<file path="src/rtl/fu_scheduler.sv">
// Per-FU occupancy/sequencing FSMs plus a round-robin arbiter for the shared data-memory port.
// Grant decided combinationally from registered state; grant, mem_start and FU transitions take effect at the next edge.
module fu_scheduler #(
  parameter int ALU_LATENCY = 1
) (
  input  logic       clk,
  input  logic       reset,
  input  logic       issue_FU1_valid,
  input  logic       issue_FU2_valid,
  input  logic       issue_FU3_valid,
  input  logic [2:0] issue_is_LS,
  input  logic       mem_ack,
  output logic       FU1_ready,
  output logic       FU2_ready,
  output logic       FU3_ready,
  output logic       mem_start,
  output logic [1:0] mem_fu_sel,
  output logic       mem_busy,
  output logic [2:0] fu_complete,
  output logic       err_sticky
);

  typedef enum logic [2:0] {
    S_IDLE, S_EXEC, S_MEM_WAIT, S_MEM_BUSY, S_DONE
  } state_t;

  localparam logic [3:0] LAT_M1 = 4'(ALU_LATENCY - 1);

  state_t     state_q [3];
  state_t     state_d [3];
  logic [3:0] cnt_q   [3];
  logic [3:0] cnt_d   [3];
  logic [2:0] ls_q, ls_d;
  logic       mem_busy_q, mem_busy_d;
  logic       mem_start_q, mem_start_d;
  logic [1:0] mem_fu_sel_q, mem_fu_sel_d;
  logic [1:0] rr_ptr_q, rr_ptr_d;
  logic       err_q, err_d;

  logic [2:0] issue_v;
  logic [2:0] waiting;
  logic       grant_vld;
  logic [1:0] grant_idx;
  logic [1:0] cand0, cand1, cand2;
  logic       issue_err;

  function automatic logic [1:0] inc3(input logic [1:0] x);
    return (x == 2'd2) ? 2'd0 : x + 2'd1;
  endfunction

  assign issue_v = {issue_FU3_valid, issue_FU2_valid, issue_FU1_valid};

  // Round-robin scan: rr_ptr first, then the next two indices mod 3.
  always_comb begin
    for (int i = 0; i < 3; i++) waiting[i] = (state_q[i] == S_MEM_WAIT);
    cand0     = rr_ptr_q;
    cand1     = inc3(cand0);
    cand2     = inc3(cand1);
    grant_vld = 1'b0;
    grant_idx = 2'd0;
    if (!mem_busy_q) begin
      if (waiting[cand0]) begin
        grant_vld = 1'b1;
        grant_idx = cand0;
      end else if (waiting[cand1]) begin
        grant_vld = 1'b1;
        grant_idx = cand1;
      end else if (waiting[cand2]) begin
        grant_vld = 1'b1;
        grant_idx = cand2;
      end
    end
  end

  always_comb begin
    ls_d      = ls_q;
    issue_err = 1'b0;
    for (int i = 0; i < 3; i++) begin
      state_d[i] = state_q[i];
      cnt_d[i]   = cnt_q[i];
      if (issue_v[i] && state_q[i] != S_IDLE) issue_err = 1'b1;
      case (state_q[i])
        S_IDLE: if (issue_v[i]) begin
          state_d[i] = S_EXEC;
          cnt_d[i]   = LAT_M1;
          ls_d[i]    = issue_is_LS[i];
        end
        S_EXEC: begin
          if (cnt_q[i] == 4'd0) state_d[i] = ls_q[i] ? S_MEM_WAIT : S_DONE;
          else                  cnt_d[i]   = cnt_q[i] - 4'd1;
        end
        S_MEM_WAIT: if (grant_vld && grant_idx == 2'(i)) state_d[i] = S_MEM_BUSY;
        S_MEM_BUSY: if (mem_ack) state_d[i] = S_DONE;
        S_DONE:     state_d[i] = S_IDLE;
        default:    state_d[i] = S_IDLE;
      endcase
    end

    mem_start_d  = grant_vld;
    mem_fu_sel_d = grant_vld ? grant_idx : mem_fu_sel_q;
    rr_ptr_d     = grant_vld ? inc3(grant_idx) : rr_ptr_q;
    mem_busy_d   = mem_busy_q;
    if (grant_vld)                mem_busy_d = 1'b1;
    else if (mem_ack && mem_busy_q) mem_busy_d = 1'b0;
    err_d = err_q | issue_err | (mem_ack & ~mem_busy_q);
  end

  always_ff @(posedge clk or negedge reset) begin
    if (!reset) begin
      for (int i = 0; i < 3; i++) begin
        state_q[i] <= S_IDLE;
        cnt_q[i]   <= 4'd0;
      end
      ls_q         <= 3'b000;
      mem_busy_q   <= 1'b0;
      mem_start_q  <= 1'b0;
      mem_fu_sel_q <= 2'd0;
      rr_ptr_q     <= 2'd0;
      err_q        <= 1'b0;
    end else begin
      for (int i = 0; i < 3; i++) begin
        state_q[i] <= state_d[i];
        cnt_q[i]   <= cnt_d[i];
      end
      ls_q         <= ls_d;
      mem_busy_q   <= mem_busy_d;
      mem_start_q  <= mem_start_d;
      mem_fu_sel_q <= mem_fu_sel_d;
      rr_ptr_q     <= rr_ptr_d;
      err_q        <= err_d;
    end
  end

  always_comb begin
    FU1_ready = (state_q[0] == S_IDLE);
    FU2_ready = (state_q[1] == S_IDLE);
    FU3_ready = (state_q[2] == S_IDLE);
    for (int i = 0; i < 3; i++) fu_complete[i] = (state_q[i] == S_DONE);
    mem_start  = mem_start_q;
    mem_fu_sel = mem_fu_sel_q;
    mem_busy   = mem_busy_q;
    err_sticky = err_q;
  end

endmodule

</file>
<file path="config.mk">
export PLATFORM = ihp-sg13g2
export DESIGN_NAME = fu_scheduler
export DESIGN_NICKNAME = d
export VERILOG_FILES = /design/src/rtl/fu_scheduler.sv
export SDC_FILE = /design/constraint.sdc
export NUM_CORES = 1
export LEC_CHECK = 0
export ABC_AREA = 1
export BUFFER_PORTS_ARGS = -buffer_cell sg13g2_buf_4
export CORE_MARGIN = 20
export CORE_UTILIZATION = 45
export CTS_BUF_LIST = sg13g2_buf_4 sg13g2_buf_8 sg13g2_buf_16
export DETAILED_ROUTE_END_ITERATION = 8
export GPL_TIMING_DRIVEN = 0
export PLACE_DENSITY = 0.7
export REMOVE_ABC_BUFFERS = 1
export SLEW_MARGIN = 20
export SYNTH_ARGS = -nofsm -noshare
export SYNTH_HDL_FRONTEND = slang
export SYNTH_SLANG_ARGS = --single-unit
</file>
<file path="constraint.sdc">
create_clock -name clk -period 2.55 [get_ports clk]
set_input_delay 0.1275 -clock clk [delete_from_list [all_inputs] [get_ports clk]]
set_output_delay 0.1275 -clock clk [all_outputs]
set_load 0.005 [all_outputs]
</file>
==> results.sh <==
export IMPL_cts_hold_buffers=0
export IMPL_ir_drop_uv=4270
export IMPL_grt_pass1_wl_um=8000
export IMPL_post_place_ws_ns=1.35
export IMPL_final_cell_mix="41 x inv_1, 31 x nand2_1, 30 x dfrbpq_1"
export IMPL_start_kind="register"
export IMPL_slew_headroom_pct=88.6
export IMPL_postCtsSetupBuffers=0
export IMPL_p_leak_nw=183
export IMPL_yosysTopAreaCell="dfrbpq_1"
export IMPL_ys_types=24
export IMPL_routedWlPerCell_um=19.8
export IMPL_cts_made_buffers=9
export IMPL_hold_path_class="in -> reg"
export IMPL_slowest_delay_ns=0.25
export IMPL_cts_max_path_buffers=2
export IMPL_clk_pin_slew_ns=0.04
export IMPL_yosysWarnings=1
export IMPL_drt_initial_drc_count=25
export IMPL_crit_family="simple AND/OR/NAND/NOR gates"
export IMPL_period_minus_slack_ns=1.20
export IMPL_outcome="complete, no violations"
export IMPL_cap_violations=0
export IMPL_setup_slack_ns=1.35
export IMPL_grt_max_degree=9
export IMPL_core_um2=6100
export IMPL_crit_fanout=6
export IMPL_taps=0
export IMPL_critPathMostFrequentCell="nand2_2"
export IMPL_antenna_found_initial=0
export IMPL_seq_area_frac_synth_pct=49.5
export IMPL_synth_avg_cell_area_um2=14.1
export IMPL_postRouteAntennaNets=0
export IMPL_skew_ns=0.00459
export IMPL_drive_gt1_share_pct=20.9
export IMPL_synthTopCellsByArea="dfrbpq_1 50%, o21ai_1 8.6%, nand2_1 7.6%"
export IMPL_filler_cell_count=360
export IMPL_crit_chain="inv_4, nor3_2, nand2_1, nand2_2, nor2_2, nand3_1, nand2_2, nor2b_2, nand2_2, nand2_2, nand2_2, nand2_1, nand2_1"
export IMPL_endpoint_kind="register"
export IMPL_synth_cells=210
export IMPL_cts_root_buf="buf_4"
export IMPL_cts_tree="done"
export IMPL_area_growth_pct=15.0
export IMPL_overflow=0
export IMPL_crit_type="reg -> reg"
export IMPL_wirelength_um=4820
export IMPL_fin_crit_sh_pct=47.1
export IMPL_vias=1328
export IMPL_whs_ns=0.0759
export IMPL_crit_buf_inv=1
export IMPL_syn_area_um2=2970
export IMPL_critPathRequiredTime_ns=2.66
export IMPL_die_w_um=121
export IMPL_post_place_cells=233
export IMPL_dp_hpwl_um=3760
export IMPL_grt_util_all_layers_pct=5.15
export IMPL_final_common_cell="inv_1"
export IMPL_gpl_final_weighted_congestion=0.474
export IMPL_port_buffers=19
export IMPL_max_slew_worst_pin_slew_ns=0.286
export IMPL_cts_sinks=30
export IMPL_drtPass1Iterations=4
export IMPL_routed_via_density=5.44
export IMPL_diodes=0
export IMPL_power_mw=1.99
export IMPL_ys_ff_latch=30
export IMPL_rsz0062_at_grt="no"
export IMPL_cts_resized=0
export IMPL_remaining_drc_errors=0
export IMPL_clock_latency_ns=0.22
export IMPL_rows=20
export IMPL_cp_arrival_ns=1.31
export IMPL_synth_top_area_share_pct=49.5
export IMPL_utilization_pct=56.0
export IMPL_ioPinCount=20
export IMPL_timing_setup_tns_ns=0
export IMPL_final_cell_count_no_fill=244
export IMPL_die_h_um=121
export IMPL_setup_viol=0
export IMPL_num_nets_final=253
export IMPL_die_area_um2=14700
export IMPL_slowest_stage="dfrbpq_1"
export IMPL_clock_fmax_mhz=833
export IMPL_dpl_instance_area_um2=3270
export IMPL_first_global_vias=1460
export IMPL_finalHoldViolations=0
export IMPL_rrSetupSlack_ns=1.35
export IMPL_maxSlewViolCount=0
export IMPL_htreeDepth=3
export IMPL_initial_core_util_pct=48.7
export IMPL_fin_area_um2=3410
export IMPL_powerDensity_nw_per_um2=583
export IMPL_fanout_violations=0
==> Yosys cell counts (all sizes together) <==
cell type	n
a22oi	1
buf	1
a21o	1
nor3	4
o21ai	28
a221oi	4
nand3	7
nor2b	3
nand2b	1
inv	41
dfrbpq	30
nor2	34
nand2	40
xor2	3
a21oi	9
nor4	1
and3	2
==> path summary, 6_finish.rpt <==
kind / from / depth (start not counted) / end
min reg2reg: cnt_q[7]$_DFFE_PN0P_ / 2 / cnt_q[7]$_DFFE_PN0P_
max in group asynchronous: reset / 3 / err_sticky$_DFF_PN0_
max: state_q[7]$_DFFE_PN0P_ / 13 / state_q[6]$_DFFE_PN0P_
max reg2reg: state_q[7]$_DFFE_PN0P_ / 13 / state_q[6]$_DFFE_PN0P_
min: issue_is_LS[1] / 3 / ls_q[1]$_DFFE_PN0P_
min in group asynchronous: reset / 3 / mem_fu_sel[1]$_DFFE_PN0P_
==> area by class of cell <==
cell class / count / area [um^2] / area share [%]
timing repair buffer: 24 / 312 / 9.14
multi-input combinational: 138 / 1260 / 36.9
sequential: 30 / 1470 / 43.1
clock inverter: 2 / 10.9 / 0.319
inverter: 41 / 230 / 6.75
clock buffer: 9 / 131 / 3.83
==> where the power goes <==
| part | internal [mW] | switching (mW) |
|---|---|---|
| sequential | 0.906 | 0.103 |
| combinational | 0.297 | 0.438 |
| clock | 0.131 | 0.113 |
| total | 1.33 | 0.654 |
==> sequential cells by signal, summed over array words and instances (netlist names) <==
| register | cells |
|---|---|
| cand0 | 2 |
| cnt_q | 12 |
| err_sticky | 1 |
| ls_q | 3 |
| mem_busy | 1 |
| mem_fu_sel | 1 |
| mem_start | 1 |
| state_q | 9 |
==> kinds of logic (layout without fill, tap and decap cells) <==
group | after synthesis | in the layout | share of synthesized area (%)
AOI/OAI and AO/OA | 43 | 43 | 14.2
xor gates and xnor gates | 3 | 3 | 1.47
buffers and inverters | 42 | 76 | 8.01
DFF | 30 | 30 | 49.5
and+or+nand+nor | 92 | 92 | 26.7
==> per-layer routing <==
layer	global-route usage [%]	vias to the layer above	wire length, um
Metal2	13.2	561	2650
Metal5	0	-	0
Metal3	8.00	14	2120
Metal1	-	753	-
Metal4	0	0	41
==> worst min-delay path, cell delays in order <==
cell and delay [ns]:
buf_4 0.06, nand2_1 0.04, o21ai_1 0.04
Power figures use the tool's default switching activity.
